**src/rtl/fft1024_twiddle_seq.sv**
```systemverilog
// fft1024_twiddle_seq
// Address/twiddle sequencer for a 1024-point radix-2 DIT FFT. Walks every
// stage and butterfly, drives the twiddle LUT address, and presents one
// butterfly record per handshake to the datapath.
// Optional build macro: TW_CONJ_EN adds the Inverse input, which selects
// conjugated twiddles (imag negated, saturating) for an inverse transform.
//
// state | meaning
// ------+-----------------------------------------------------------
// IDLE  | waiting for Start; counters at zero, no record presented
// RUN   | loading butterfly records whenever the output slot is free
// DRAIN | final record loaded; hold it until accepted, then pulse done
module fft1024_twiddle_seq #(
  parameter int LOG2N = 10,
  parameter int TW_W  = 16
) (
  input  logic                 Clk,
  input  logic                 Reset,
  input  logic                 Start,
`ifdef TW_CONJ_EN
  input  logic                 Inverse,
`endif
  output logic [LOG2N-1:0]     lut_n,
  input  logic [2*TW_W-1:0]    lut_tw,
  output logic                 out_valid,
  input  logic                 out_ready,
  output logic [LOG2N-1:0]     addr_a,
  output logic [LOG2N-1:0]     addr_b,
  output logic [LOG2N-2:0]     tw_idx,
  output logic [TW_W-1:0]      tw_real,
  output logic [TW_W-1:0]      tw_imag,
  output logic [3:0]           stage,
  output logic                 busy,
  output logic                 done
);

  typedef enum logic [1:0] {
    IDLE  = 2'd0,
    RUN   = 2'd1,
    DRAIN = 2'd2
  } state_t;

  localparam logic [3:0]      LAST_STAGE = 4'(LOG2N - 1);
  localparam logic [TW_W-1:0] TW_MIN     = {1'b1, {(TW_W-1){1'b0}}};
  localparam logic [TW_W-1:0] TW_MAX     = {1'b0, {(TW_W-1){1'b1}}};

  state_t           state_q, state_d;
  logic [3:0]       s_q;
  logic [LOG2N-2:0] b_q;

  logic             load;
  logic             start_go;
  logic             finish;
  logic             last_bfly;

  logic [LOG2N-1:0] b_ext;
  logic [LOG2N-1:0] span;
  logic [LOG2N-1:0] pos;
  logic [LOG2N-1:0] grp;
  logic [LOG2N-1:0] a_nx;
  logic [LOG2N-1:0] bb_nx;
  logic [LOG2N-2:0] tw_nx;
  logic [3:0]       tw_shift;

  logic [TW_W-1:0]  lut_re;
  logic [TW_W-1:0]  lut_im;
  logic [TW_W-1:0]  im_sel;

  assign last_bfly = (s_q == LAST_STAGE) && (b_q == '1);

  // State register
  always_ff @(posedge Clk) begin
    if (Reset) state_q <= IDLE;
    else       state_q <= state_d;
  end

  // Next state and per-cycle control strobes
  always_comb begin
    state_d  = state_q;
    load     = 1'b0;
    start_go = 1'b0;
    finish   = 1'b0;
    case (state_q)
      IDLE: begin
        if (Start) begin
          start_go = 1'b1;
          state_d  = RUN;
        end
      end
      RUN: begin
        load = !out_valid || out_ready;
        if (load && last_bfly) state_d = DRAIN;
      end
      DRAIN: begin
        if (out_ready) begin
          finish  = 1'b1;
          state_d = IDLE;
        end
      end
      default: state_d = IDLE;
    endcase
  end

  // Butterfly index math for the counter position (s_q, b_q)
  always_comb begin
    b_ext    = {1'b0, b_q};
    span     = {{(LOG2N-1){1'b0}}, 1'b1} << s_q;
    pos      = b_ext & (span - 1'b1);
    grp      = b_ext >> s_q;
    a_nx     = (grp << (s_q + 4'd1)) | pos;
    bb_nx    = a_nx + span;
    tw_shift = LAST_STAGE - s_q;
    tw_nx    = pos[LOG2N-2:0] << tw_shift;
  end

  // The LUT is addressed by the butterfly that the next load will capture,
  // so its output is ready in the same cycle as the load
  assign lut_n = {1'b0, tw_nx};

  // Stage/butterfly counters; they only move on a load, so lut_n is frozen
  // during backpressure
  always_ff @(posedge Clk) begin
    if (Reset || start_go) begin
      s_q <= '0;
      b_q <= '0;
    end else if (load) begin
      if (last_bfly) begin
        s_q <= '0;
        b_q <= '0;
      end else if (b_q == '1) begin
        s_q <= s_q + 4'd1;
        b_q <= '0;
      end else begin
        b_q <= b_q + 1'b1;
      end
    end
  end

  assign lut_re = lut_tw[2*TW_W-1:TW_W];
  assign lut_im = lut_tw[TW_W-1:0];

`ifdef TW_CONJ_EN
  logic inv_q;

  // Transform direction is latched at Start and fixed for the whole sequence
  always_ff @(posedge Clk) begin
    if (Reset)         inv_q <= 1'b0;
    else if (start_go) inv_q <= Inverse;
  end

  // Conjugate: negate imag, clamping the one value with no positive twin
  always_comb begin
    im_sel = lut_im;
    if (inv_q) begin
      if (lut_im == TW_MIN) im_sel = TW_MAX;
      else                  im_sel = -lut_im;
    end
  end
`else
  assign im_sel = lut_im;
`endif

  // Output record register and handshake flags
  always_ff @(posedge Clk) begin
    if (Reset) begin
      out_valid <= 1'b0;
      addr_a    <= '0;
      addr_b    <= '0;
      tw_idx    <= '0;
      tw_real   <= '0;
      tw_imag   <= '0;
      stage     <= '0;
      done      <= 1'b0;
    end else begin
      done <= finish;
      if (load) begin
        out_valid <= 1'b1;
        addr_a    <= a_nx;
        addr_b    <= bb_nx;
        tw_idx    <= tw_nx;
        tw_real   <= lut_re;
        tw_imag   <= im_sel;
        stage     <= s_q;
      end else if (finish) begin
        out_valid <= 1'b0;
      end
    end
  end

  assign busy = (state_q != IDLE);

endmodule

```
**config.mk**
```make
export PLATFORM = asap7
export DESIGN_NAME = fft1024_twiddle_seq
export DESIGN_NICKNAME = d
export VERILOG_FILES = /design/src/rtl/fft1024_twiddle_seq.sv
export SDC_FILE = /design/constraint.sdc
export NUM_CORES = 1
export LEC_CHECK = 0
export ABC_AREA = 0
export BUFFER_PORTS_ARGS = -buffer_cell BUFx3_ASAP7_75t_R
export CAP_MARGIN = 5
export CORE_ASPECT_RATIO = 1.4
export CORE_MARGIN = 1.2
export CORE_UTILIZATION = 55
export CORNER = TC
export DETAILED_ROUTE_END_ITERATION = 12
export PLACE_DENSITY = 0.9
export SLEW_MARGIN = 20
export SYNTH_ARGS = -nofsm -noshare
export SYNTH_HDL_FRONTEND = slang
export SYNTH_SLANG_ARGS = --single-unit
```
**constraint.sdc**
```tcl
# times in ps, capacitances in fF
create_clock -name Clk -period 720 [get_ports Clk]
set_clock_uncertainty 15 [all_clocks]
set_input_delay 0 -clock Clk [delete_from_list [all_inputs] [get_ports Clk]]
set_output_delay 0 -clock Clk [all_outputs]
set_load 1 [all_outputs]
```
==> results of run 1 <==
-- sequential cells by signal, indices dropped and copies added (netlist names) --
name and count:
b_q 9, s_q 4, state_q 2, tw_imag 16
stage 4, tw_idx 9, out_valid 1, tw_real 16
addr_a 10, done 1, addr_b 10
-- worst max-delay path, stage by stage (launching register included) --
cell and delay, ps:
DFFHQNx1_ASAP7_75t_R 145, INVx2_ASAP7_75t_R 73, AND2x2_ASAP7_75t_R 49, AO32x1_ASAP7_75t_R 37, OA21x2_ASAP7_75t_R 31, AO32x1_ASAP7_75t_R 33
OR4x1_ASAP7_75t_R 42, OA211x2_ASAP7_75t_R 39
-- worst max path at each step --
| stage | endpoint |
|---|---|
| floorplan | addr_a[5] |
| CTS | addr_a[4] |
| detailed placement | addr_a[4] |
| global route | addr_a[4] |
| global placement | addr_a[4] |
| finish | addr_a[4] |
-- where the power goes --
part	total, mW	internal, mW	switching (mW)
clock	0.114	0.0562	0.0580
sequential	0.150	0.145	0.00462
combinational	0.0616	0.0352	0.0263
-- layer usage --
metal	track usage	routed length [µm]	vias up	share of wire
M4	0.0302	182	123	0.10
M2	0.230	550	3103	0.30
M1	-	-	2179	-
M5	0.0431	107	0	0.059
M3	0.270	968	546	0.54
M6	0	0	0	0
M7	0	0	-	0
-- cell families (layout without fill, tap and decap cells) --
family	after synthesis	after routing	share of synthesized area
adders and majority gates	1	1	0.00198
DFF	82	82	0.361
AOI/OAI and AO/OA	147	147	0.272
and+or+nand+nor	167	167	0.229
other	1	1	0.000659
buffers and inverters	139	309	0.118
xor gates and xnor gates	7	7	0.0169
-- area by class of cell --
type                       instances  area [µm²]
sequential                        82        23.9
clock inverter                     5        1.09
inverter                          91        4.02
clock buffer                      11        1.79
multi-input combinational        322        34.5
fill                             436        32.6
timing repair buffer             202        16.4
tap                               94        2.74
tie                                1      0.0437
-- stage by stage --
stage	util	area (µm²)	total power, mW
detailed placement	0.643	75.4	0.207
global placement	0.643	75.4	0.207
finish	0.721	84.5	0.326
floorplan	-	66.3	0.187
global route	0.721	84.5	0.333
CTS	0.721	84.5	0.323
-- placed cells by master, fill, tap and decap left out, drive strengths merged --
cell type / n
OA211: 63
AOI21: 4
OAI22: 4
AND4: 7
OR3: 26
OA31: 1
OR2: 38
BUF: 213
INV: 94
NOR3: 1
NOR2: 5
AO21: 14
AND5: 3
AOI211: 6
NAND3: 1
AND3: 19
OA21: 23
XNOR2: 7
AND2: 22
AOI221: 8
AO22: 3
CKINVDC: 2
OA22: 2
OAI21: 6
AO221: 5
NAND2: 37
MAJ: 1
AO31: 1
DFFHQN: 82
OR4: 7
AO32: 7
OR5: 1
TIELO: 1
==> impl_metrics.toml, run 1 <==
[grt]
first_global_vias = 5400
track_usage = 0.119
grt_max_degree = 76
global_route.overflow_total = 0
grt_pass1_wl_mm = 2.80

[floorplan]
fp.dieH_um = 15.4
fp-row-count = 47
start_util = 0.566
core_um2 = 117
ios = 114
die_area_um2 = 180
x_dimension_of_the_die_um = 11.7

[yosys]
synth.yosys.seq_area_share = 0.361
synth.top_cells.by_area = "DFFHQNx1_ASAP7_75t_R, OA211x2_ASAP7_75t_R, INVx1_ASAP7_75t_R, OR2x2_ASAP7_75t_R, NAND2x1_ASAP7_75t_R"
yosys.cell_types.count = 39
yosys_warns = 1
yosysTopAreaCell = "DFFHQNx1_ASAP7_75t_R"
synth.top_cells.by_count = "INVx1_ASAP7_75t_R, DFFHQNx1_ASAP7_75t_R, OA211x2_ASAP7_75t_R"
mean_area_per_synthesized_cell_um2 = 0.122
synth_ff_type = "DFFHQNx1_ASAP7_75t_R"
synthesis.nets = 580
most_frequent_cell_after_synthesis = "INVx1_ASAP7_75t_R"
synth_async_sr_flop_share = 0
synth_area_um2 = 66.3
yosysTopAreaCellShare = 0.361
synth.ff_latch_count = 82
syn_inst = 544

[worst_hold_path]
worstHoldPathType = "in2reg"
holdPathStages = 5
min_delay_worst_endpoint = "tw_real[8]"
hold_path.startpoint = "lut_tw[24]"

[timing]
hold_viol = 0
setup_tns_ps = 0
final.period_utilization = 0.665
unrepaired_setup_endpoints_after_global_routing = "false"
worst-slew-pin-transition_ps = 224
hold_slack_ps = 2.01
worst_slack_ps = 241
final.min_clock_period_ps = 479
timing.slew.headroom = 0.300
fmax_mhz = 2090
setup-violations-final = 0
finalMaxSlewViolations = 0

[layout]
post_route_cells_drive_above_1_share = 0.534
area_growth_pct = 27.5
antenna-diode-count = 0
num-nets-final = 745
stdcell_count = 808

[worst_setup_path]
r2r_end = "addr_a[4]"
critical_path.max_fanout = 28
beginning_of_the_critical_path = "s_q[2]"
r2r-start = "s_q[2]"
crit_path_end_kind = "flip-flop"
timing.reg2reg.setup_slack_ps = 241
category_of_the_most_critical_setup_path = "reg2reg"
worst-r2r-cell-count = 7
worst_ep_required_ps = 767
critPathArrivalTime_ps = 526
critical_path.startpoint_type = "flip-flop"

[clock_tree]
tritoncts = "done"
cts_resized = 0
number_of_buffers_added_to_fix_hold_violations_after_cts = 86
cts_inserted_buffers = 9
root_buffer = "BUFx4_ASAP7_75t_R"
postCtsSetupRepairBufs = 0
post_cts_clock_slew_at_the_launch_and_capture_registers_of_the_worst_setup_and_hold_paths_ps = 31
worst_skew_pair.late_latency_ps = 67
tritoncts_num_sinks = 82
h-tree-depth = 3
cts_max_path_buffers = 2

[detailed_routing]
drc = 0
wl_mm = 1.81
via_count = 5951
drt-vias-per-instance = 7.37
detail_route.iter0.violations = 205
drt_pre_antenna_iters = 4
drt-wirelength-per-cell_um = 2.24
antenna_violating_nets_post_route = 0

[power_and_ir_drop]
power_leakage_nw = 84.0
peak_supply_drop_mv = 2.15
power_per_cell_area_nw_per_um2 = 3860

[run]
cap_viol_max_count = 0

[placed_design]
placed_cell_count = 706
place.port_buffers = 112
dp.final_hpwl_mm = 1.14
pre_cts_slack_ps = 265
finalWeightedCongestion = 0.591

[outcome]
outcome = "finished clean"
Power figures use the tool's default switching activity.
==> run 2: changes to the inputs <==
ABC_AREA = 1   (was 0)
clock period = 470 ps   (was 720 ps; I/O delays follow)
==> impl_metrics.toml, run 2 <==
[outcome]
outcome = "finished clean"

[floorplan]
fp.dieH_um = 15.8
fp-row-count = 48
ios = 114
start_util = 0.572
x_dimension_of_the_die_um = 11.9
core_um2 = 122
die_area_um2 = 188

[layout]
mostFrequentLayoutCells = "BUFx2_ASAP7_75t_R, BUFx3_ASAP7_75t_R, INVx1_ASAP7_75t_R"
top_regs = "tw_imag x16, tw_real x16"
num-nets-final = 874
stdcell_count = 939
post_route_cells_drive_above_1_share = 0.491
most_common_library_cell_in_the_layout_ignoring_fill_and_taps = "BUFx2_ASAP7_75t_R"
antenna-diode-count = 0
area_growth_pct = 32.0
num-fill-cells = 406

[worst_setup_path]
beginning_of_the_critical_path = "s_q[0]"
category_of_the_most_critical_setup_path = "reg2reg"
critical_path.startpoint_type = "flip-flop"
critPathArrivalTime_ps = 485
critical_path.max_fanout = 19
crit_path_end_kind = "flip-flop"
worst_ep_required_ps = 510
r2r-start = "s_q[0]"

[worst_hold_path]
hold_path.startpoint = "lut_tw[11]"
worstHoldPathType = "in2reg"

[grt]
grt_pass1_wl_mm = 3.24
first_global_vias = 6220
track_usage = 0.138
global_route.overflow_total = 0
grt_max_degree = 51

[yosys]
synth.top_cells.by_area = "DFFHQNx1_ASAP7_75t_R, OA21x2_ASAP7_75t_R, AOI21x1_ASAP7_75t_R, INVx1_ASAP7_75t_R, NOR2x1_ASAP7_75t_R"
yosysTopAreaCell = "DFFHQNx1_ASAP7_75t_R"
yosysTopAreaCellShare = 0.341
synth_async_sr_flop_share = 0
synth.ff_latch_count = 82
synth_area_um2 = 70.1
syn_inst = 600
synth.yosys.seq_area_share = 0.341
synthesis.nets = 636
mean_area_per_synthesized_cell_um2 = 0.117
most_frequent_cell_after_synthesis = "INVx1_ASAP7_75t_R"
yosys.cell_types.count = 38
synth.top_cells.by_count = "INVx1_ASAP7_75t_R, OA21x2_ASAP7_75t_R, DFFHQNx1_ASAP7_75t_R"
synth_ff_type = "DFFHQNx1_ASAP7_75t_R"
yosys_warns = 1

[clock_tree]
cts_resized = 0
worst_skew_pair.late_latency_ps = 66
tritoncts_num_sinks = 82
cts_max_path_buffers = 2
post_cts_clock_slew_at_the_launch_and_capture_registers_of_the_worst_setup_and_hold_paths_ps = 30
root_buffer = "BUFx4_ASAP7_75t_R"
tritoncts = "done"
cts_inserted_buffers = 9
h-tree-depth = 3

[timing]
worst-slew-pin-transition_ps = 134
hold_viol = 0
fmax_mhz = 2250
finalMaxSlewViolations = 0
setup-violations-final = 0
final.period_utilization = 0.947
final.min_clock_period_ps = 445
hold_slack_ps = 3.42
timing.slew.headroom = 0.582
setup_tns_ps = 0
unrepaired_setup_endpoints_after_global_routing = "false"

[detailed_routing]
drt-wirelength-per-cell_um = 2.26
via_count = 6463
drc = 0
antenna_violating_nets_post_route = 0
detail_route.iter0.violations = 139
drt-vias-per-instance = 6.88
wl_mm = 2.12
drt_pre_antenna_iters = 4

[run]
cap_viol_max_count = 0

[placed_design]
finalWeightedCongestion = 0.609
dp.final_hpwl_mm = 1.27
placed_cell_count = 782
place.port_buffers = 112

[power_and_ir_drop]
peak_supply_drop_mv = 2.28
power_per_cell_area_nw_per_um2 = 5370
power_leakage_nw = 91.8
total_power_uw = 497
run 2: changes by cell type in the layout (fill, tap and decap cells not counted), sizes merged, moves of 26 or more:
cell   before  now
OAI21       6   33
BUF       213  270
AOI21       4   40
INV        94  120
OA211      63    5
NOR2        5   56
OR2        38    0
AO21       14   44
OA21       23   89
run 2: worst paths after layout:
check / endpoint / slack (ps) / cells past startpoint
worst max register to register: addr_b[7] / 25 / 10
worst max-delay path: addr_b[7] / 25 / 10
worst min register to register: addr_b[8] / 52 / 2
worst min-delay path: tw_imag[11] / 3 / 6
run 2: cell families (layout without fill, tap and decap cells):
kind of cell | after synthesis | in the layout | share of synthesized area
AOI/OAI and AO/OA | 218 | 218 | 0.330
buffers and inverters | 149 | 392 | 0.123
and+or+nand+nor | 146 | 146 | 0.196
DFF | 82 | 82 | 0.341
xor gates and xnor gates | 4 | 4 | 0.00915
other | 1 | 1 | 0.000624
run 2: layout make-up:
class / instances / area (µm²) / share of cell area
Clock buffer: 11 / 1.24 / 0.0134
Clock inverter: 5 / 0.933 / 0.0101
Inverter: 117 / 5.41 / 0.0584
Multi-Input combinational cell: 368 / 37.6 / 0.406
Sequential cell: 82 / 23.9 / 0.258
Tap cell: 96 / 2.80 / 0.0302
Tie cell: 1 / 0.0437 / 0.000473
Timing Repair Buffer: 259 / 20.7 / 0.223
run 2: what timing repair did:
action,CTS,global route
hold buffers,141,0
endpoints found under the hold margin,61,0
setup buffers,0,0
run 2: through the flow:
step	util	setup slack, ps	cell area, µm²
finish	0.756	25.1	92.6
global route	0.756	20.1	92.6
CTS	0.756	41.4	92.6
detailed placement	0.654	66.2	80.1
global placement	0.654	77.6	80.1
floorplan	-	170	70.1
run 2: critical path, cell delays in order, from the launching register on:
cell                  delay, ps
DFFHQNx1_ASAP7_75t_R        102
INVx6_ASAP7_75t_R            43
NAND2x2_ASAP7_75t_R          25
INVx2_ASAP7_75t_R            23
NOR2x1_ASAP7_75t_R           52
INVx1_ASAP7_75t_R            57
OAI21x1_ASAP7_75t_R          30
AOI21x1_ASAP7_75t_R          23
OAI21x1_ASAP7_75t_R          15
AOI21x1_ASAP7_75t_R          15
BUFx2_ASAP7_75t_R            24
run 2: power breakdown:
group          switching [mW]  internal, mW  leakage [nW]
Sequential            0.00733         0.226          18.3
Combinational          0.0556        0.0699          71.3
Clock                  0.0838        0.0543          2.16
Total                   0.147         0.350          91.8
run 2: layer usage:
metal | global-route usage | routed length (µm) | part of all wire | up-vias
M4 | 0.0289 | 251 | 0.12 | 102
M3 | 0.331 | 1200 | 0.57 | 594
M1 | - | - | - | 2388
M7 | 0 | 1 | 0.00047 | -
M6 | 0 | 0 | 0 | 2
M2 | 0.249 | 570 | 0.27 | 3373
M5 | 0.0469 | 95 | 0.045 | 4
==> run 3: changes to the inputs <==
CORE_MARGIN = 2.5   (was 1.2)
PLACE_DENSITY = unset   (was 0.9)
PLACE_DENSITY_LB_ADDON = 0.3   (was unset)
==> impl_metrics.toml, run 3 (synthesis results as in run 2) <==
[layout]
mostFrequentLayoutCells = "BUFx2_ASAP7_75t_R, BUFx3_ASAP7_75t_R, INVx1_ASAP7_75t_R"
area_growth_pct = 32.2
most_common_library_cell_in_the_layout_ignoring_fill_and_taps = "BUFx2_ASAP7_75t_R"
antenna-diode-count = 0
num-nets-final = 875
layout.core_utilization = 0.753
num-fill-cells = 539
top_regs = "tw_imag x16, tw_real x16"
multi_input_comb_area_um2 = 37.6
design_area_um2 = 92.7
seq_area_um2 = 23.9
stdcell_count = 939
post_route_cells_drive_above_1_share = 0.491

[detailed_routing]
drc = 0
routed-wl-m4_um = 191
drt-vias-per-instance = 6.61
drt-m2-wl_um = 697
drt_pre_antenna_iters = 4
m3_length_mm = 1.10
detail_route.iter0.violations = 110
wl_mm = 2.07
via_count = 6210
antenna_violating_nets_post_route = 0
drt-wirelength-per-cell_um = 2.20

[run]
cap_viol_max_count = 0

[worst_hold_path]
holdPathStages = 6
min_delay_worst_endpoint = "tw_real[15]"
hold_path.startpoint = "lut_tw[31]"
worstHoldPathType = "in2reg"

[placed_design]
place.port_buffers = 112
finalWeightedCongestion = 0.572
placement.cell_area_um2 = 80.3
placed_cell_count = 784
dp.final_hpwl_mm = 1.41
pre_cts_slack_ps = 91.9

[timing]
worst_slack_ps = 34.4
setup-violations-final = 0
finalMaxSlewViolations = 0
setup_tns_ps = 0
fmax_mhz = 2300
hold_slack_ps = 6.44
hold_viol = 0
worst-slew-pin-transition_ps = 141
final.period_utilization = 0.927
final.min_clock_period_ps = 436
unrepaired_setup_endpoints_after_global_routing = "false"
timing.slew.headroom = 0.558

[floorplan]
core_um2 = 123
fp-row-count = 48
x_dimension_of_the_die_um = 14.5
fp.dieH_um = 18.4
die_area_um2 = 267
ios = 114
start_util = 0.569

[worst_setup_path]
crit_path_max_incr_delay_ps = 107
worst-r2r-cell-count = 8
crit_path_end_kind = "output pin"
critPathArrivalTime_ps = 421
critical_path.most_common_cell = "AO21x1_ASAP7_75t_R"
r2r_end = "addr_a[6]"
timing.reg2reg.setup_slack_ps = 83
critical_path.max_fanout = 10
r2r-start = "s_q[1]"
worst_ep_required_ps = 455
category_of_the_most_critical_setup_path = "reg2out"
critical_path.startpoint_type = "flip-flop"
cp_slowest_cell = "DFFHQNx1_ASAP7_75t_R"
cp_cell_sequence = "NAND2x2 -> NOR2x1 -> OR3x1 -> OAI21x1 -> AOI21x1 -> AO21x1 -> AO21x1 -> INVx1 -> BUFx3"
worst_path_dominant_cell_family = "simple AND/OR/NAND/NOR gates"
cp_num_buf_inv = 2

[power_and_ir_drop]
total_power_uw = 520
power_per_cell_area_nw_per_um2 = 5610
peak_supply_drop_mv = 2.20
power_leakage_nw = 92.9

[clock_tree]
number_of_buffers_added_to_fix_hold_violations_after_cts = 140
cts_max_path_buffers = 2
tritoncts_num_sinks = 82
tritoncts = "done"
worst_skew_pair.late_latency_ps = 65
post_cts_clock_slew_at_the_launch_and_capture_registers_of_the_worst_setup_and_hold_paths_ps = 28
postCtsSetupRepairBufs = 0
h-tree-depth = 3
cts_resized = 0
root_buffer = "BUFx4_ASAP7_75t_R"
cts_inserted_buffers = 9

[grt]
first_global_vias = 5954
global_route.overflow_total = 0
grt_pass1_wl_mm = 3.17
grt_max_degree = 51
track_usage = 0.0917

[outcome]
outcome = "finished clean"
==> run 3: routing by layer <==
metal  track usage  part of all wire  up-vias
M7               0                 0        -
M6               0                 0        0
M5          0.0266             0.041        0
M4          0.0231             0.092       77
M3           0.206              0.53      434
M2           0.183              0.34     3310
M1               -                 -     2389
==> run 3: layout make-up <==
| cell class | count | area share |
|---|---|---|
| tie | 1 | 0.000472 |
| sequential | 82 | 0.258 |
| clock inverter | 3 | 0.00330 |
| timing repair buffer | 260 | 0.224 |
| tap | 96 | 0.0302 |
| inverter | 117 | 0.0584 |
| multi-input combinational | 368 | 0.405 |
| clock buffer | 12 | 0.0206 |
==> run 3: worst register-to-register path, delay by kind of cell (launching register included) <==
kind	cells	stage delay [ps]
flops	1	107
compound gates	1	19
buf+inv	2	77
simple gates	5	165
==> run 3: worst max path at each step <==
stage,slack [ps],start,end,cells past startpoint
2_1_floorplan,170,b_q[4],s_q[0],8
3_3_place_gp,101,s_q[1],addr_b[8],8
3_5_place_dp,92,s_q[1],addr_b[8],8
4_1_cts,39,s_q[1],lut_n[7],9
5_1_grt,23,s_q[1],lut_n[7],9
6_report,34,s_q[1],lut_n[7],9
==> run 3: power by group <==
part	internal, mW	leakage (nW)	switching (mW)
Sequential	0.226	18.3	0.00659
Combinational	0.0699	71.5	0.0549
Clock	0.0845	3.03	0.0778
